This design was run with modified .lib files in place of the original ASAP7 PDK's. Gate delays, capacitances and power were changed (see the excerpt below), so these are not the results of the original ASAP7. The PDK's .lef, .gds and wire RC files are unchanged.

==> config.mk <==
export PLATFORM = asap7
export DESIGN_NAME = md5_step_sched
export DESIGN_NICKNAME = d
export VERILOG_FILES = /design/src/rtl/md5_step_sched.sv
export SDC_FILE = /design/constraint.sdc
export NUM_CORES = 2
export LEC_CHECK = 0
export BC_NLDM_LIB_FILES = /design/modified/asap7sc7p5t_AO_RVT_FF_nldm_211120.lib /design/modified/asap7sc7p5t_INVBUF_RVT_FF_nldm_220122.lib /design/modified/asap7sc7p5t_OA_RVT_FF_nldm_211120.lib /design/modified/asap7sc7p5t_SIMPLE_RVT_FF_nldm_211120.lib /design/modified/asap7sc7p5t_SEQ_RVT_FF_nldm_220123.lib
export BUFFER_PORTS_ARGS = -buffer_cell BUFx2_ASAP7_75t_R
export CORE_ASPECT_RATIO = 0.5
export CORE_MARGIN = 0.75
export CORE_UTILIZATION = 64
export CORNER = BC
export CTS_CLUSTER_DIAMETER = 25
export CTS_CLUSTER_SIZE = 24
export DETAILED_ROUTE_END_ITERATION = 8
export PLACE_DENSITY = 0.89
export RECOVER_POWER = 100
export SLEW_MARGIN = 30
export SYNTH_ARGS = -nofsm -noshare
export SYNTH_HDL_FRONTEND = slang
export SYNTH_SLANG_ARGS = --single-unit
export TNS_END_PERCENT = 30
==> constraint.sdc <==
# times in ps, capacitances in fF
create_clock -name i_clk -period 810 [get_ports i_clk]
set_input_delay 81 -clock i_clk [delete_from_list [all_inputs] [get_ports i_clk]]
set_output_delay 81 -clock i_clk [all_outputs]
set_load 5 [all_outputs]
==> src/rtl/md5_step_sched.sv <==
// md5_step_sched: gathers one 512-bit MD5 block as 16 serial words and runs
// the 64 compression steps through md5_core, one step per clock. After the
// last step it adds the working words into the chaining value and publishes
// the digest. o_hash is {A,B,C,D} with A in the most-significant word.

// md5_core: one combinational MD5 step; returns the new B word.
module md5_core (
  input  logic [31:0] i_a,
  input  logic [31:0] i_b,
  input  logic [31:0] i_c,
  input  logic [31:0] i_d,
  input  logic [31:0] i_m,
  input  logic [31:0] i_t,
  input  logic [4:0]  i_s,
  input  logic [1:0]  i_round,
  output logic [31:0] o_a
);
  logic [31:0] w_f;
  logic [31:0] w_sum;
  logic [63:0] w_dbl;

  // Round function, pre-rotate sum, then rotate left by i_s via a doubled word.
  always_comb begin
    w_f = 32'd0;
    case (i_round)
      2'd0:    w_f = (i_b & i_c) | (~i_b & i_d);
      2'd1:    w_f = (i_d & i_b) | (~i_d & i_c);
      2'd2:    w_f = i_b ^ i_c ^ i_d;
      default: w_f = i_c ^ (i_b | ~i_d);
    endcase
    w_sum = i_a + w_f + i_m + i_t;
    w_dbl = {w_sum, w_sum} << i_s;
    o_a   = i_b + w_dbl[63:32];
  end
endmodule

module md5_step_sched #(
  parameter logic [31:0] IV_A = 32'h67452301,
  parameter logic [31:0] IV_B = 32'hefcdab89,
  parameter logic [31:0] IV_C = 32'h98badcfe,
  parameter logic [31:0] IV_D = 32'h10325476
) (
  input  logic          i_clk,
  input  logic          i_rst_n,
  input  logic          i_init,
  input  logic          i_rdy,
  input  logic [31:0]   i_msg,
  output logic [127:0]  o_hash,
  output logic          o_rdy,
  output logic          o_busy
);
  typedef enum logic [1:0] {ST_LOAD, ST_RUN, ST_FINAL} state_t;

  localparam logic [31:0] K_TABLE [0:63] = '{
    32'hd76aa478, 32'he8c7b756, 32'h242070db, 32'hc1bdceee,
    32'hf57c0faf, 32'h4787c62a, 32'ha8304613, 32'hfd469501,
    32'h698098d8, 32'h8b44f7af, 32'hffff5bb1, 32'h895cd7be,
    32'h6b901122, 32'hfd987193, 32'ha679438e, 32'h49b40821,
    32'hf61e2562, 32'hc040b340, 32'h265e5a51, 32'he9b6c7aa,
    32'hd62f105d, 32'h02441453, 32'hd8a1e681, 32'he7d3fbc8,
    32'h21e1cde6, 32'hc33707d6, 32'hf4d50d87, 32'h455a14ed,
    32'ha9e3e905, 32'hfcefa3f8, 32'h676f02d9, 32'h8d2a4c8a,
    32'hfffa3942, 32'h8771f681, 32'h6d9d6122, 32'hfde5380c,
    32'ha4beea44, 32'h4bdecfa9, 32'hf6bb4b60, 32'hbebfbc70,
    32'h289b7ec6, 32'heaa127fa, 32'hd4ef3085, 32'h04881d05,
    32'hd9d4d039, 32'he6db99e5, 32'h1fa27cf8, 32'hc4ac5665,
    32'hf4292244, 32'h432aff97, 32'hab9423a7, 32'hfc93a039,
    32'h655b59c3, 32'h8f0ccc92, 32'hffeff47d, 32'h85845dd1,
    32'h6fa87e4f, 32'hfe2ce6e0, 32'ha3014314, 32'h4e0811a1,
    32'hf7537e82, 32'hbd3af235, 32'h2ad7d2bb, 32'heb86d391
  };

  state_t      r_state;
  state_t      w_stateNext;
  logic [3:0]  r_wordCnt;
  logic [5:0]  r_step;
  logic [31:0] r_msgMem [16];
  logic [31:0] r_chainA, r_chainB, r_chainC, r_chainD;
  logic [31:0] r_a, r_b, r_c, r_d;

  logic        w_accept;
  logic [3:0]  w_g;
  logic [4:0]  w_s;
  logic [31:0] w_t;
  logic [31:0] w_aNew;
  logic [31:0] w_sumA, w_sumB, w_sumC, w_sumD;

  assign w_accept = (r_state == ST_LOAD) && i_rdy;
  assign w_t      = K_TABLE[r_step];
  assign w_sumA   = r_chainA + r_a;
  assign w_sumB   = r_chainB + r_b;
  assign w_sumC   = r_chainC + r_c;
  assign w_sumD   = r_chainD + r_d;

  // Message word index and rotate amount for the current step.
  always_comb begin
    w_g = r_step[3:0];
    case (r_step[5:4])
      2'd0:    w_g = r_step[3:0];
      2'd1:    w_g = r_step[3:0] * 4'd5 + 4'd1;
      2'd2:    w_g = r_step[3:0] * 4'd3 + 4'd5;
      default: w_g = r_step[3:0] * 4'd7;
    endcase
    w_s = 5'd7;
    case ({r_step[5:4], r_step[1:0]})
      4'b0000: w_s = 5'd7;   4'b0001: w_s = 5'd12;
      4'b0010: w_s = 5'd17;  4'b0011: w_s = 5'd22;
      4'b0100: w_s = 5'd5;   4'b0101: w_s = 5'd9;
      4'b0110: w_s = 5'd14;  4'b0111: w_s = 5'd20;
      4'b1000: w_s = 5'd4;   4'b1001: w_s = 5'd11;
      4'b1010: w_s = 5'd16;  4'b1011: w_s = 5'd23;
      4'b1100: w_s = 5'd6;   4'b1101: w_s = 5'd10;
      4'b1110: w_s = 5'd15;  default: w_s = 5'd21;
    endcase
  end

  md5_core u_core (
    .i_a     (r_a),
    .i_b     (r_b),
    .i_c     (r_c),
    .i_d     (r_d),
    .i_m     (r_msgMem[w_g]),
    .i_t     (w_t),
    .i_s     (w_s),
    .i_round (r_step[5:4]),
    .o_a     (w_aNew)
  );

  // State register; reset aborts any partial block or run.
  always_ff @(posedge i_clk or negedge i_rst_n) begin
    if (!i_rst_n) r_state <= ST_LOAD;
    else          r_state <= w_stateNext;
  end

  // Next state: 16th word starts the run, step 63 ends it, FINAL lasts one cycle.
  always_comb begin
    w_stateNext = r_state;
    case (r_state)
      ST_LOAD:  if (w_accept && (r_wordCnt == 4'd15)) w_stateNext = ST_RUN;
      ST_RUN:   if (r_step == 6'd63) w_stateNext = ST_FINAL;
      ST_FINAL: w_stateNext = ST_LOAD;
      default:  w_stateNext = ST_LOAD;
    endcase
  end

  // Message word storage; contents are only meaningful once 16 words are in.
  always_ff @(posedge i_clk) begin
    if (w_accept) r_msgMem[r_wordCnt] <= i_msg;
  end

  // Counters, chaining/working words and the registered outputs.
  always_ff @(posedge i_clk or negedge i_rst_n) begin
    if (!i_rst_n) begin
      r_wordCnt <= 4'd0;
      r_step    <= 6'd0;
      r_chainA  <= IV_A;
      r_chainB  <= IV_B;
      r_chainC  <= IV_C;
      r_chainD  <= IV_D;
      r_a       <= 32'd0;
      r_b       <= 32'd0;
      r_c       <= 32'd0;
      r_d       <= 32'd0;
      o_hash    <= 128'd0;
      o_rdy     <= 1'b0;
      o_busy    <= 1'b0;
    end else begin
      o_rdy <= 1'b0;
      case (r_state)
        ST_LOAD: begin
          if (w_accept) begin
            if ((r_wordCnt == 4'd0) && i_init) begin
              r_chainA <= IV_A;
              r_chainB <= IV_B;
              r_chainC <= IV_C;
              r_chainD <= IV_D;
            end
            if (r_wordCnt == 4'd15) begin
              r_a       <= r_chainA;
              r_b       <= r_chainB;
              r_c       <= r_chainC;
              r_d       <= r_chainD;
              r_wordCnt <= 4'd0;
              r_step    <= 6'd0;
              o_busy    <= 1'b1;
            end else begin
              r_wordCnt <= r_wordCnt + 4'd1;
            end
          end
        end
        ST_RUN: begin
          r_a    <= r_d;
          r_b    <= w_aNew;
          r_c    <= r_b;
          r_d    <= r_c;
          r_step <= (r_step == 6'd63) ? 6'd0 : r_step + 6'd1;
        end
        ST_FINAL: begin
          r_chainA <= w_sumA;
          r_chainB <= w_sumB;
          r_chainC <= w_sumC;
          r_chainD <= w_sumD;
          o_hash   <= {w_sumA, w_sumB, w_sumC, w_sumD};
          o_rdy    <= 1'b1;
          o_busy   <= 1'b0;
        end
        default: ;
      endcase
    end
  end
endmodule

==> asap7_excerpts/config.mk <==
# From asap7/config.mk (excerpt)
# The design's config.mk overrides what is set with ?=.
export DONT_USE_CELLS          = *x1p*_ASAP7* *xp*_ASAP7*
export DONT_USE_CELLS          += SDF* ICG*
export IO_PLACER_H             ?= M4
export IO_PLACER_V             ?= M5
export MIN_ROUTING_LAYER       ?= M2
export MIN_CLK_ROUTING_LAYER   ?= M4
export MAX_ROUTING_LAYER       ?= M7
==> asap7_excerpts/tech.lef <==
# From asap7/lef/asap7_tech_1x_201209.lef (excerpt)
LAYER M2
  TYPE ROUTING ;
  DIRECTION HORIZONTAL ;
  WIDTH 0.018 ;
  PITCH 0.045 0.036 ;
END M2
LAYER M3
  TYPE ROUTING ;
  DIRECTION VERTICAL ;
  PITCH 0.036 ;
  WIDTH 0.018 ;
END M3
LAYER M4
  TYPE ROUTING ;
  DIRECTION HORIZONTAL ;
  PITCH 0.048 ;
  WIDTH 0.024 ;
END M4
LAYER M5
  TYPE ROUTING ;
  DIRECTION VERTICAL ;
  PITCH 0.048 ;
  WIDTH 0.024 ;
END M5
LAYER M6
  TYPE ROUTING ;
  DIRECTION HORIZONTAL ;
  PITCH 0.064 ;
  WIDTH 0.032 ;
END M6
LAYER M7
  TYPE ROUTING ;
  DIRECTION VERTICAL ;
  PITCH 0.064 ;
  WIDTH 0.032 ;
  TYPE ROUTING ;
  DIRECTION VERTICAL ;
END M7
# From asap7/lef/asap7sc7p5t_28_R_1x_220121a.lef (excerpt)
SITE asap7sc7p5t
  CLASS CORE ;
  SIZE 0.054 BY 0.270 ;
END asap7sc7p5t
==> asap7_excerpts/setRC.tcl <==
# From asap7/setRC.tcl (excerpt)
# kohm/um and fF/um, for estimates until the routed wires are extracted.
set_layer_rc -layer M2 -resistance 4.62311E-02 -capacitance 1.84542E-01
set_layer_rc -layer M3 -resistance 3.63251E-02 -capacitance 1.53955E-01
set_layer_rc -layer M4 -resistance 2.03083E-02 -capacitance 1.89434E-01
set_layer_rc -layer M5 -resistance 1.93005E-02 -capacitance 1.71593E-01
set_layer_rc -layer M6 -resistance 1.18619E-02 -capacitance 1.76146E-01
set_layer_rc -layer M7 -resistance 1.25311E-02 -capacitance 1.47030E-01
set_wire_rc -signal -resistance 3.23151E-02 -capacitance 1.73323E-01
set_wire_rc -clock -resistance 5.13971E-02 -capacitance 1.44549E-01
==> asap7_excerpts/modified/cells.lib <==
/* Modified .lib (not the original ASAP7 values) */
/* Excerpt of the modified library that the flow read. It holds, for a selection of cell families,
   the type with the most total area after synthesis. It also covers part of the worst setup path
   after layout. Delay tables are given for some arcs of that path, cut to the rows and columns near
   its slews and loads. Further tables are examples, with their first few index points only. Units
   and nominal conditions, the same in each file, are given once. Everything else is left out. */
/* /design/modified/asap7sc7p5t_AO_RVT_FF_nldm_211120.lib (modified) */
library (asap7sc7p5t_AO_RVT_FF_nldm_211120) {
  delay_model : table_lookup;
  capacitive_load_unit (1,ff);
  leakage_power_unit : "1pW";
  time_unit : "1ps";
  voltage_unit : "1V";
  input_threshold_pct_fall : 50;
  input_threshold_pct_rise : 50;
  nom_voltage : 0.77;
  output_threshold_pct_fall : 50;
  output_threshold_pct_rise : 50;
  slew_lower_threshold_pct_fall : 10;
  slew_lower_threshold_pct_rise : 10;
  slew_upper_threshold_pct_fall : 90;
  slew_upper_threshold_pct_rise : 90;
  lu_table_template (delay_template_7x7_x1) {
    variable_1 : input_net_transition;
    variable_2 : total_output_net_capacitance;
  }
  power_lut_template (power_template_7x7_x1) {
    variable_1 : input_transition_time;
    variable_2 : total_output_net_capacitance;
  }
  cell (AO21x1_ASAP7_75t_R) {
    area : 0.08748;
    leakage_power () {
      value : 100.058;
    }
    pin (Y) {
      direction : output;
      function : "(A1 * A2) + (B)";
      internal_power () {
        related_pin : "B";
        when : "(!A1 * !A2)";
        rise_power (power_template_7x7_x1) {
          index_1 ("5, 10");
          index_2 ("0.72, 1.44, 2.88");
          values ( \
            "0.183108, 0.191722, 0.199192", \
            "0.174316, 0.181404, 0.189136" \
          );
        }
      }
    }
    pin (A1) {
      direction : input;
      capacitance : 0.601408;
    }
    pin (A2) {
      direction : input;
      capacitance : 0.615148;
    }
    pin (B) {
      direction : input;
      capacitance : 0.615429;
    }
  }
  cell (AOI211x1_ASAP7_75t_R) {
    area : 0.17496;
    pin (Y) {
      direction : output;
      function : "(!A1 * !B * !C) + (!A2 * !B * !C)";
      timing () {
        related_pin : "A2";
        timing_sense : negative_unate;
        timing_type : combinational;
        cell_fall (delay_template_7x7_x1) {
          index_1 ("5, 10, 20");
          index_2 ("1.44, 2.88");
          values ( \
            "11.5522, 16.2091", \
            "12.6668, 17.2804", \
            "15.0013, 19.7148" \
          );
        }
      }
    }
    pin (A1) {
      direction : input;
      capacitance : 0.888297;
    }
    pin (A2) {
      direction : input;
      capacitance : 0.96709;
    }
    pin (B) {
      direction : input;
      capacitance : 0.945821;
    }
    pin (C) {
      direction : input;
      capacitance : 1.02789;
    }
  }
}
/* /design/modified/asap7sc7p5t_INVBUF_RVT_FF_nldm_220122.lib (modified) */
library (asap7sc7p5t_INVBUF_RVT_FF_nldm_211120) {
  lu_table_template (delay_template_7x7_x1) {
    variable_1 : input_net_transition;
    variable_2 : total_output_net_capacitance;
  }
  power_lut_template (power_template_7x7_x1) {
    variable_1 : input_transition_time;
    variable_2 : total_output_net_capacitance;
  }
  cell (BUFx2_ASAP7_75t_R) {
    area : 0.0729;
    leakage_power () {
      value : 188.744;
    }
    pin (Y) {
      direction : output;
      function : "A";
      internal_power () {
        related_pin : "A";
        rise_power (power_template_7x7_x1) {
          index_1 ("5, 10, 20");
          index_2 ("1.44, 2.88, 5.76");
          values ( \
            "0.371757, 0.388722, 0.406728", \
            "0.360629, 0.375401, 0.392543", \
            "0.351181, 0.361502, 0.370684" \
          );
        }
      }
    }
    pin (A) {
      direction : input;
      capacitance : 0.450093;
    }
  }
  cell (BUFx3_ASAP7_75t_R) {
    area : 0.08748;
    pin (Y) {
      direction : output;
      function : "A";
      timing () {
        related_pin : "A";
        timing_sense : positive_unate;
        timing_type : combinational;
        cell_fall (delay_template_7x7_x1) {
          index_1 ("20, 40");
          index_2 ("11.52, 23.04");
          values ( \
            "22.3672, 30.1783", \
            "26.6047, 34.4528" \
          );
        }
      }
    }
    pin (A) {
      direction : input;
      capacitance : 0.54094;
    }
  }
  cell (INVx1_ASAP7_75t_R) {
    area : 0.04374;
    leakage_power () {
      value : 41.4226;
    }
    pin (Y) {
      direction : output;
      function : "!A";
      timing () {
        related_pin : "A";
        timing_sense : negative_unate;
        timing_type : combinational;
        cell_fall (delay_template_7x7_x1) {
          index_1 ("40, 80, 160");
          index_2 ("2.88, 5.76, 11.52");
          values ( \
            "13.086, 19.0749, 28.6348", \
            "16.8147, 24.9388, 37.1245", \
            "21.464, 32.0906, 48.6069" \
          );
        }
      }
    }
    pin (A) {
      direction : input;
      capacitance : 0.64953;
    }
  }
}
/* /design/modified/asap7sc7p5t_OA_RVT_FF_nldm_211120.lib (modified) */
library (asap7sc7p5t_OA_RVT_FF_nldm_211120) {
  lu_table_template (delay_template_7x7_x1) {
    variable_1 : input_net_transition;
    variable_2 : total_output_net_capacitance;
  }
  cell (OA211x2_ASAP7_75t_R) {
    area : 0.11664;
    leakage_power () {
      value : 197.766;
    }
    pin (Y) {
      direction : output;
      function : "(A1 * B * C) + (A2 * B * C)";
      timing () {
        related_pin : "A1";
        timing_sense : positive_unate;
        timing_type : combinational;
        cell_fall (delay_template_7x7_x1) {
          index_1 ("20, 40, 80");
          index_2 ("2.88, 5.76");
          values ( \
            "21.8049, 25.2927", \
            "24.9982, 28.5148", \
            "29.9444, 33.595" \
          );
        }
      }
    }
    pin (A1) {
      direction : input;
      capacitance : 0.432933;
    }
    pin (A2) {
      direction : input;
      capacitance : 0.456335;
    }
    pin (B) {
      direction : input;
      capacitance : 0.349614;
    }
    pin (C) {
      direction : input;
      capacitance : 0.357809;
    }
  }
}
/* /design/modified/asap7sc7p5t_SIMPLE_RVT_FF_nldm_211120.lib (modified) */
library (asap7sc7p5t_SIMPLE_RVT_FF_nldm_250407) {
  lu_table_template (delay_template_7x7) {
    variable_1 : input_net_transition;
    variable_2 : total_output_net_capacitance;
  }
  cell (AND2x2_ASAP7_75t_R) {
    area : 0.08748;
    cell_leakage_power : 116.979;
    leakage_power () {
      value : 116.979;
    }
    pin (Y) {
      direction : output;
      function : "(A * B)";
      timing () {
        related_pin : "B";
        timing_sense : positive_unate;
        timing_type : combinational;
        cell_fall (delay_template_7x7) {
          index_1 ("10, 20, 40");
          index_2 ("23.04, 46.08");
          values ( \
            "31.5767, 51.6704", \
            "33.973, 54.0862", \
            "37.8195, 57.9322" \
          );
        }
      }
    }
    pin (A) {
      direction : input;
      capacitance : 0.508974;
    }
    pin (B) {
      direction : input;
      capacitance : 0.51931;
    }
  }
  cell (FAx1_ASAP7_75t_R) {
    area : 0.20412;
    pin (CON) {
      direction : output;
      function : "(!A * !B) + (!A * !CI) + (!B * !CI)";
    }
    pin (SN) {
      direction : output;
      function : "(A * B * !CI) + (A * !B * CI) + (!A * B * CI) + (!A * !B * !CI)";
      timing () {
        related_pin : "CI";
        timing_sense : non_unate;
        timing_type : combinational;
        cell_fall (delay_template_7x7) {
          index_1 ("10, 20, 40");
          index_2 ("2.88, 5.76");
          values ( \
            "50.5105, 83.4335", \
            "53.3217, 86.3029", \
            "59.0103, 92.1371" \
          );
        }
      }
    }
    pin (A) {
      direction : input;
      capacitance : 1.67549;
    }
    pin (B) {
      direction : input;
      capacitance : 1.83842;
    }
    pin (CI) {
      direction : input;
      capacitance : 1.35406;
    }
  }
  cell (MAJx2_ASAP7_75t_R) {
    area : 0.13122;
    cell_leakage_power : 254.175;
    leakage_power () {
      value : 254.175;
    }
    pin (Y) {
      direction : output;
      function : "(A * B) + (A * C) + (B * C)";
    }
    pin (A) {
      direction : input;
      capacitance : 0.541273;
    }
    pin (B) {
      direction : input;
      capacitance : 1.02557;
    }
    pin (C) {
      direction : input;
      capacitance : 0.883189;
    }
  }
  cell (NAND2x1_ASAP7_75t_R) {
    area : 0.08748;
    cell_leakage_power : 107.344;
    leakage_power () {
      value : 107.344;
    }
    pin (Y) {
      direction : output;
      function : "(!A) + (!B)";
      timing () {
        related_pin : "A";
        timing_sense : negative_unate;
        timing_type : combinational;
        cell_rise (delay_template_7x7) {
          index_1 ("5, 10");
          index_2 ("1.44, 2.88, 5.76");
          values ( \
            "10.0499, 14.0588, 21.934", \
            "11.7504, 15.7866, 23.6908" \
          );
        }
      }
    }
    pin (A) {
      direction : input;
      capacitance : 1.06819;
    }
    pin (B) {
      direction : input;
      capacitance : 1.06974;
    }
  }
  cell (NOR2x1_ASAP7_75t_R) {
    area : 0.08748;
    cell_leakage_power : 79.8188;
    leakage_power () {
      value : 79.8188;
    }
    pin (Y) {
      direction : output;
      function : "(!A * !B)";
      timing () {
        related_pin : "A";
        timing_sense : negative_unate;
        timing_type : combinational;
        cell_rise (delay_template_7x7) {
          index_1 ("5, 10");
          index_2 ("0.72, 1.44, 2.88");
          values ( \
            "6.17799, 7.89804, 11.2622", \
            "7.28769, 9.06264, 12.4437" \
          );
        }
      }
    }
    pin (A) {
      direction : input;
      capacitance : 0.882446;
    }
    pin (B) {
      direction : input;
      capacitance : 0.894394;
    }
  }
  cell (OR3x1_ASAP7_75t_R) {
    area : 0.08748;
    cell_leakage_power : 142.701;
    leakage_power () {
      value : 142.701;
    }
    pin (Y) {
      direction : output;
      function : "(A) + (B) + (C)";
      timing () {
        related_pin : "B";
        timing_sense : positive_unate;
        timing_type : combinational;
        cell_fall (delay_template_7x7) {
          index_1 ("5, 10, 20");
          index_2 ("0.72, 1.44");
          values ( \
            "14.6048, 16.5539", \
            "15.4088, 17.3528", \
            "17.0808, 19.0232" \
          );
        }
      }
    }
    pin (A) {
      direction : input;
      capacitance : 0.705991;
    }
    pin (B) {
      direction : input;
      capacitance : 0.662242;
    }
    pin (C) {
      direction : input;
      capacitance : 0.697969;
    }
  }
  cell (TIEHIx1_ASAP7_75t_R) {
    area : 0.04374;
    cell_leakage_power : 1.62591;
    leakage_power () {
      value : 1.62591;
    }
    pin (H) {
      direction : output;
      function : "1";
    }
  }
  cell (XNOR2x1_ASAP7_75t_R) {
    area : 0.17496;
    pin (Y) {
      direction : output;
      function : "(A * B) + (!A * !B)";
      timing () {
        related_pin : "B";
        timing_sense : non_unate;
        timing_type : combinational;
        cell_rise (delay_template_7x7) {
          index_1 ("10, 20, 40");
          index_2 ("0.72, 1.44");
          values ( \
            "5.91429, 7.22568", \
            "7.12824, 8.65905", \
            "8.94003, 10.7737" \
          );
        }
      }
    }
    pin (A) {
      direction : input;
      capacitance : 1.71484;
    }
    pin (B) {
      direction : input;
      capacitance : 1.73322;
    }
  }
  cell (XNOR2x2_ASAP7_75t_R) {
    area : 0.16038;
    cell_leakage_power : 199.131;
    leakage_power () {
      value : 199.131;
    }
    pin (Y) {
      direction : output;
      function : "(A * B) + (!A * !B)";
    }
    pin (A) {
      direction : input;
      capacitance : 1.10388;
    }
    pin (B) {
      direction : input;
      capacitance : 1.03463;
    }
  }
}
/* /design/modified/asap7sc7p5t_SEQ_RVT_FF_nldm_220123.lib (modified) */
library (asap7sc7p5t_SEQ_RVT_FF_nldm_220123) {
  lu_table_template (delay_template_7x7) {
    variable_1 : input_net_transition;
    variable_2 : total_output_net_capacitance;
  }
  power_lut_template (passive_power_template_7x1) {
    variable_1 : input_transition_time;
  }
  cell (DFFASRHQNx1_ASAP7_75t_R) {
    area : 0.37908;
    leakage_power () {
      value : 379.435;
    }
    pin (QN) {
      direction : output;
      function : "IQN";
      timing () {
        related_pin : "CLK";
        timing_sense : non_unate;
        timing_type : rising_edge;
        cell_rise (delay_template_7x7) {
          index_1 ("10, 20");
          index_2 ("0.72, 1.44");
          values ( \
            "42.3049, 46.2011", \
            "45.2835, 49.1801" \
          );
        }
      }
    }
    pin (CLK) {
      direction : input;
      capacitance : 0.493089;
      internal_power () {
        when : "(!D * !RESETN * !SETN * !QN)";
        rise_power (passive_power_template_7x1) {
          index_1 ("5, 10, 20");
          values ( \
            "0.411435, 0.405482, 0.399716" \
          );
        }
      }
    }
    pin (D) {
      direction : input;
      capacitance : 0.61096;
    }
    pin (RESETN) {
      direction : input;
      capacitance : 0.786851;
    }
    pin (SETN) {
      direction : input;
      capacitance : 1.14117;
    }
    ff (IQN,IQNN) {
      clear : "!SETN";
      clocked_on : "CLK";
      next_state : "!D";
      preset : "!RESETN";
    }
  }
}
# results with the modified .lib
## After elaboration in Yosys (flattened, before gate mapping)

Memories as Yosys holds them, arrays and structs flattened.
Index checks and enable logic that the tools add are counted.

| storage, ports and cells | value |
|---|---|
| memories | 3 |
| input port bits | 36 |
| bits in writable memories | 512 |
| output and inout bits | 130 |
| register bits after elaboration | 398 |
| bits in read-only memories | 2,128 |

| cells by class | value |
|---|---|
| bitwise operators | 13 |
| mux-type cells | 42 |
| order comparisons | 1 |
| equal/unequal tests | 11 |
| add/subtract/negate cells | 12 |
| shift-type cells | 1 |
| reduce and logical (&&, ||, !) cells | 13 |
| $mul | 3 |

Memory list:

| name | depth | width | read ports | clocked after Yosys merged registers in | write ports | RTL line | text |
|---|---|---|---|---|---|---|---|
| (name not given) | 64 | 32 | 1 | 0 | 0 | 89 | `assign w_t = K_TABLE[r_step];` |
| r_msgMem | 16 | 32 | 1 | 0 | 1 | 77 | `logic [31:0] r_msgMem [16];` |
| (name not given) | 16 | 5 | 1 | 0 | 0 | 105 | `case ({r_step[5:4], r_step[1:0]})` |

Operators with widths:

| kind | number |
|---|---|
| 2-to-1 mux 32 bit | 18 |
| one-hot mux 32 bit (2 select lines) | 8 |
| adder 32 bit | 8 |
| AND 32 bit | 4 |
| bitwise OR 32 bit | 3 |
| one-hot mux 32 bit (3 select lines) | 1 |
| bitwise XOR 32 bit | 3 |
| NOT 32 bit | 2 |
| << shifter 64 x 5 -> 64 bit | 1 |
| 2-to-1 mux 6 bit | 3 |
| one-hot mux 4 bit (3 select lines) | 1 |
| one-hot mux 6 bit (2 select lines) | 1 |
| AND reduction 3 bit | 3 |
| adder 4 x 1 -> 4 bit (second input constant) | 2 |
| multiplier 4 x 3 -> 4 bit (second input constant) | 2 |
| >= comparator 7 bit (second input constant) | 1 |
| NOT 6 -> 7 bit | 1 |
| adder 6 x 1 -> 6 bit (second input constant) | 1 |
| equality test 6 bit (second input constant) | 1 |
| != test 2 x 1 -> 1 bit (second input constant) | 3 |
| 2-to-1 mux 1 bit | 5 |
| adder 4 x 3 -> 4 bit (second input constant) | 1 |
| equality test 2 x 1 -> 1 bit (second input constant) | 2 |
| equality test 2 bit (second input constant) | 2 |
| other kinds (12) | 19 |

## Longest topological paths before layout

| logic depth | value |
|---|---|
| word-level depth | 10 |
| depth in mapped cells | 40 |
| depth with buffers taken out | 36 |

## Hierarchy

A second synthesis with hierarchy kept.

| unflattened totals | value |
|---|---|
| cells, all modules | 8,249 |
| area total of the unflattened synthesis | 1,023.808 sq um |

Modules (own cells, without submodules):

| module | instances | cells each | area each (sq um) |
|---|---|---|---|
| md5_step_sched | 1 | 6,320 | 811.625 |
| md5_core | 1 | 1,929 | 212.183 |

## Least setup slack after synthesis

Ideal clock, no wire load.

| timing | value |
|---|---|
| path type | register -> register |
| start | register r_step[1] |
| end | register r_b[28] |
| buffers on the path | 7 |
| stages on the path, launching flop included | 41 |
| data arrival time | 708.2 ps |
| setup time | 16.0 ps |
| path slack | 85.8 ps |
| cell sequence | DFFASRHQNx1 > BUFx6f > BUFx3 > BUFx3 > BUFx2 > BUFx2 > BUFx2 > AO21x1 > AO21x1 > OA211x2 > OAI21x1 > FAx1 > INVx1 > FAx1 > AND3x1 > INVx1 > FAx1 > INVx1 > [... 5 more ...] > OA21x2 > XNOR2x2 > OA22x2 > OA211x2 > AO221x1 > AND4x1 > AO221x1 > BUFx3 > FAx1 > OA31x2 > OR4x1 > AOI211x1 > OA211x2 > OA22x2 > AO221x1 > AO221x1 > XNOR2x1 > OA21x2 |

| between the ends | value |
|---|---|
| cells in the longest elaborated chain, start to end | 9 |

Ends and longest elaborated chain:

| item | RTL line | text |
|---|---|---|
| start: declaration | 76 | `logic [5:0] r_step;` |
| start signal: assignment | 196 | `r_step <= (r_step == 6'd63) ? 6'd0 : r_step + 6'd1;` |
| multiplier 4 x 2 -> 4 bit or multiplier 4 x 3 -> 4 bit (tied branches) | 101, 100 |  |
| adder 4 x 3 -> 4 bit or adder 4 x 1 -> 4 bit (tied branches) | 101, 100 |  |
| one-hot mux 4 bit (3 select lines) | 98 | `case (r_step[5:4])` |
| memory (16 x 32 bit) | n/a |  |
| adder 32 bit (2 in a row) | 31 | `w_sum = i_a + w_f + i_m + i_t;` |
| << shifter 64 x 5 -> 64 bit * | 32 | `w_dbl = {w_sum, w_sum} << i_s;` |
| adder 32 bit * | 33 | `o_a = i_b + w_dbl[63:32];` |
| one-hot mux 32 bit (2 select lines) * | 169 | `case (r_state)` |
| end signal: assignment | 180 | `r_b <= r_chainB;` |
| end signal: assignment | 193 | `r_b <= w_aNew;` |
| end: declaration | 79 | `logic [31:0] r_a, r_b, r_c, r_d;` |

Mark *: on every way between the ends. The rest lies on a longest branch, timed or not. The select of a mux whose other input is x is not followed.
A chain may end at the register's enable or synchronous reset.

## Worst setup path in the final report

| timing | value |
|---|---|
| start | register r_step[2] |
| end | register r_b[28] |

| between the ends | value |
|---|---|
| cells in the longest elaborated chain, start to end | 9 |

Ends and longest elaborated chain:

| item | RTL line |
|---|---|
| multiplier 4 x 2 -> 4 bit or multiplier 4 x 3 -> 4 bit (tied branches) | 101, 100 |
| adder 4 x 3 -> 4 bit or adder 4 x 1 -> 4 bit (tied branches) | 101, 100 |
| one-hot mux 4 bit (3 select lines) | 98 |
| memory (16 x 32 bit) | n/a |
| adder 32 bit | 31 |
| adder 32 bit * | 31 |
| << shifter 64 x 5 -> 64 bit * | 32 |
| adder 32 bit * | 33 |
| one-hot mux 32 bit (2 select lines) * | 169 |

Marks and branches as above.

## Cells and area after synthesis, for the excerpt's cell types

Cells by type:

| library cell | number | total area (sq um) |
|---|---|---|
| DFFASRHQNx1 | 398 | 150.874 |
| AO21x1 | 1,328 | 116.173 |
| BUFx2 | 745 | 54.310 |
| NOR2x1 | 588 | 51.438 |
| AND2x2 | 522 | 45.665 |
| OA211x2 | 381 | 44.440 |
| XNOR2x2 | 267 | 42.821 |
| OR3x1 | 296 | 25.894 |
| NAND2x1 | 289 | 25.282 |
| INVx1 | 437 | 19.114 |
| MAJx2 | 124 | 16.271 |
| FAx1 | 75 | 15.309 |
| AOI211x1 | 18 | 3.149 |
| BUFx3 | 11 | 0.962 |
| XNOR2x1 | 5 | 0.875 |
| TIEHIx1 | 1 | 0.044 |
| other types (37) | 2,097 | 336.711 |
| all cells | 7,582 | 949.333 |

## Slew, load and delay along the final worst setup path

Loads are pin plus wire capacitance. Wire resistance can move a delay away from a plain table lookup.

| launch | value |
|---|---|
| path type | register -> register |
| launch clock arrival | 59.4 ps |

Arcs:

| library cell | arc | edge in and out | wire delay to the input (ps) | slew at the input (ps) | output load (fF) | cell delay (ps) | output arrival (ps) |
|---|---|---|---|---|---|---|---|
| DFFASRHQNx1 | CLK->QN | rise->rise | 0.0 | 15.9 | 1.14 | 46.3 | 105.7 |
| BUFx6f | A->Y | rise->rise | 0.1 | 17.7 | 32.60 | 14.8 | 120.5 |
| INVx1 | A->Y | rise->fall | 28.1 | 92.3 | 3.18 | 18.3 | 167.0 |
| BUFx3 | A->Y | fall->fall | 0.1 | 24.6 | 13.84 | 21.6 | 188.7 |
| AND4x1 | D->Y | fall->fall | 0.3 | 25.9 | 0.58 | 13.2 | 202.2 |
| OA21x2 | A2->Y | fall->fall | 0.0 | 5.6 | 1.93 | 13.7 | 215.9 |
| OR3x1 | C->Y | fall->fall | 0.2 | 7.4 | 4.37 | 23.1 | 239.2 |
| AND2x2 | B->Y | fall->fall | 0.7 | 21.8 | 34.80 | 36.9 | 276.8 |
| OA211x2 | C->Y | fall->fall | 10.5 | 82.2 | 0.72 | 38.5 | 325.8 |
| OR3x1 | B->Y | fall->fall | 0.1 | 8.7 | 1.06 | 16.1 | 342.0 |
| NAND2x1 | A->Y | fall->rise | 0.0 | 9.0 | 2.56 | 14.3 | 356.3 |
| FAx1 | CI->SN | rise->fall | 0.8 | 21.6 | 3.62 | 61.6 | 418.7 |
| [... 12 more ...] | n/a | n/a | n/a | n/a | n/a | n/a | n/a |
| AND4x1 | D->Y | fall->fall | 0.4 | 15.2 | 0.62 | 11.2 | 648.3 |
| AO221x1 | C->Y | fall->fall | 0.0 | 5.8 | 5.01 | 26.2 | 674.5 |
| FAx1 | B->CON | fall->rise | 0.4 | 24.4 | 2.55 | 27.9 | 702.8 |
| OA31x2 | B1->Y | rise->rise | 0.2 | 43.2 | 0.71 | 20.4 | 723.4 |
| OR4x1 | B->Y | rise->rise | 0.1 | 6.1 | 1.68 | 10.3 | 733.8 |
| AOI211x1 | A2->Y | rise->fall | 0.1 | 9.8 | 2.53 | 16.0 | 749.9 |
| OA211x2 | A1->Y | fall->fall | 0.3 | 25.3 | 4.45 | 24.2 | 774.4 |
| OA22x2 | B2->Y | fall->fall | 0.8 | 15.5 | 2.57 | 18.3 | 793.5 |
| AO221x1 | B1->Y | fall->fall | 0.3 | 9.1 | 1.87 | 18.7 | 812.5 |
| AO221x1 | A1->Y | fall->fall | 0.1 | 11.7 | 1.83 | 20.0 | 832.6 |
| XNOR2x1 | B->Y | fall->rise | 0.1 | 11.5 | 0.63 | 5.9 | 838.7 |
| OA21x2 | A2->Y | rise->rise | 0.0 | 7.5 | 0.67 | 11.2 | 849.9 |

| end of the path | value |
|---|---|
| data arrival time | 850.0 ps |
| data required time | 856.7 ps |
| path slack | 6.7 ps |

# results with the modified .lib
==> impl_metrics.json <==
{
  "outcome": "finished with violations",
  "violations": "capacitance limit",
  "slowest_delay_ps": 62,
  "ctsResizeCount": 0,
  "fin_util_pct": 65.6,
  "synthTopCellsByCount": "1328 x AO21x1, 745 x BUFx2, 588 x NOR2x1",
  "ios": 166,
  "hpwl_um": 16500,
  "wl_um": 23900,
  "layout-drive-gt1-share_pct": 31.3,
  "grtUsagem3_pct": 33.9,
  "finalSetupViolCount": 0,
  "synth_top_area_share_pct": 15.9,
  "hold_path.class": "in -> reg",
  "htreeDepth": 2,
  "via_per_inst": 9.13,
  "final_nets": 7672,
  "crit_path_start_kind": "flip-flop",
  "synth_top_area_cell": "DFFASRHQNx1",
  "yosys_warnings": 1,
  "cp_max_fo": 43,
  "m2_usage_pct": 38.4,
  "grt-busiest-layer": "M2",
  "wire_per_inst_um": 3.03,
  "cp_data_arrival_time_ps": 850,
  "areaGrowthSynthToFinish_pct": 1.57,
  "async_flop_share_pct": 43.7,
  "timing.fmax_mhz": 1240,
  "finalSetupTns_ps": 0,
  "use_m4_pct": 7.66,
  "ys_types": 53,
  "relSlewSlack_pct": 8.07,
  "clock-skew-final_ps": 10.1,
  "tightest_slew_ps": 294,
  "num_vias": 71900,
  "cts_buffers": 43,
  "grt_pass1_vias": 61300,
  "synthFlopType": "DFFHQNx1",
  "grt_max_degree": 111,
  "grt_pass1_wl_um": 35100,
  "avgSynthCellArea_um2": 0.125,
  "place_inst": 7812,
  "crit_required_ps": 857,
  "cts_tree": "done",
  "syn_area_um2": 949,
  "drt_iter0_markers": 2593,
  "yosysSeqAreaShare_pct": 31.6,
  "synth_seq_cells": 910,
  "grt_usage_pct": 17.1,
  "first_pass_iters": 6,
  "critPathMostFrequentCell": "OA21x2",
  "drv_slew": 0,
  "die_h_um": 28.7,
  "core_um2": 1470,
  "clk_pin_slew_ps": 16,
  "fin_cells": 7874,
  "diodes": 0,
  "path_class": "reg -> reg",
  "gp_congestion": 0.679,
  "grt-ovfl-total": 0,
  "die_x_um": 56.0,
  "die_area_um2": 1610,
  "clk_latency_ps": 64,
  "remaining_drc_errors": 0,
  "cp-end-kind": "flip-flop",
  "initial_core_util_pct": 64.6,
  "clockRootBuffer": "BUFx16f",
  "cts_sinks": 910,
  "rsz0062_at_grt": "no",
  "min_period_ps": 803,
  "holdWs_ps": 38.2,
  "syn_inst": 7582,
  "io_buffer_count": 165,
  "synth.area.top_cells": "DFFASRHQNx1 16%, DFFHQNx1 16%, AO21x1 12%",
  "synth.most_common_cell": "AO21x1",
  "core.rowCount": 100,
  "hold_viol": 0,
  "antenna_left": 0,
  "finalCritPeriodShare_pct": 99.2,
  "cts.path.max_buffers": 3,
  "crit_slowest_cell": "FAx1",
  "max-cap-violations": 1
}
==> final timing paths <==
| check | from | to | slack [ps] | cells after the start |
|---|---|---|---|---|
| worst max-delay path | r_step[2] | r_b[28] | 7 | 35 |
| max in group asynchronous | i_rst_n | r_chainC[5] | 369 | 4 |
| min in group asynchronous | i_rst_n | o_hash[16] | 46 | 1 |
| worst max register to register | r_step[2] | r_b[28] | 7 | 35 |
| worst min register to register | o_hash[101] | o_hash[101] | 38 | 1 |
| worst min-delay path | i_msg[29] | r_msgMem[0][29] | 38 | 2 |
==> per-stage QoR <==
step	instance area [um^2]	setup WS, ps
after detailed placement	945	35.4
after CTS	965	32.3
final	964	6.74
after floorplan	967	85.8
after global routing	964	0.0390
after global placement	945	44.5
==> sequential cells by signal (all words and copies together), names as in the netlist <==
| signal | cells |
|---|---|
| r_b | 32 |
| r_a | 32 |
| r_chainC | 32 |
| r_state | 2 |
| r_chainD | 32 |
| o_hash | 128 |
| r_step | 6 |
| r_chainA | 32 |
| o_rdy | 1 |
| o_busy | 1 |
| r_chainB | 32 |
| r_c | 32 |
| r_d | 32 |
| r_msgMem | 512 |
| r_wordCnt | 4 |
==> metal layers <==
layer	up-vias	wire length [um]
M7	-	0
M6	2	79
M5	48	916
M4	784	4590
M3	7133	11200
M2	38600	7090
M1	25400	-
==> worst max-delay path, delay by kind of cell, from the launching register on <==
family                     cells  cell delay [ps]
AOI/OAI and AO/OA             17              327
and+or+nand+nor                8              147
adders and majority gates      4              140
buffers and inverters          4               63
DFF                            1               46
xor gates and xnor gates       2               21
==> repair_timing <==
action / in CTS / in global routing
endpoints found under the setup margin: 0 / 3
hold buffers: 0 / 0
setup buffers: 0 / 4
==> layout by cell type (no fill, tap or decap), types with 24 or more instances in the layout <==
cell,instances
BUFx3,72
MAJx2,124
AO21x1,1328
OA31x2,25
TIEHIx1,398
OA211x2,381
AOI21x1,175
BUFx2,208
DFFASRHQNx1,398
BUFx24,38
DFFHQNx1,512
BUFx6f,29
AND3x1,180
NOR2x1,588
OA22x2,37
AND4x1,37
XNOR2x2,267
AO221x1,69
AND2x2,522
OR2x2,227
FAx1,75
AO32x1,73
XOR2x2,88
OR3x1,296
AO31x2,24
NAND2x1,288
OAI21x1,171
INVx1,436
OA21x2,272
OR4x1,28
AO22x1,44
==> kinds of logic (layout without fill, tap and decap cells) <==
| kind of cell | Yosys count | in the layout | share of synthesized area, % |
|---|---|---|---|
| AND/OR/NAND/NOR | 2216 | 2216 | 20.9 |
| other | 1 | 398 | 0.00461 |
| flip-flops | 910 | 910 | 31.6 |
| XOR/XNOR | 360 | 360 | 6.09 |
| adder cells (fa/ha/maj) | 199 | 199 | 3.33 |
| buffers and inverters | 1199 | 792 | 7.91 |
| AO/OA/AOI/OAI | 2697 | 2697 | 30.2 |
==> area by class of cell <==
cell class	count	area, um^2
repair buffers	298	24.8
well taps	302	8.81
flip-flops and latches	910	300
multi-input cells	5472	574
clock buffers	54	19.1
inverters	438	19.2
fillers	7249	505
clock inverters	2	0.700
tie cells	398	17.4
Power is left out: the tool's default activity adds up to more than one toggle a clock period on the data nets, which glitch-free logic cannot reach.
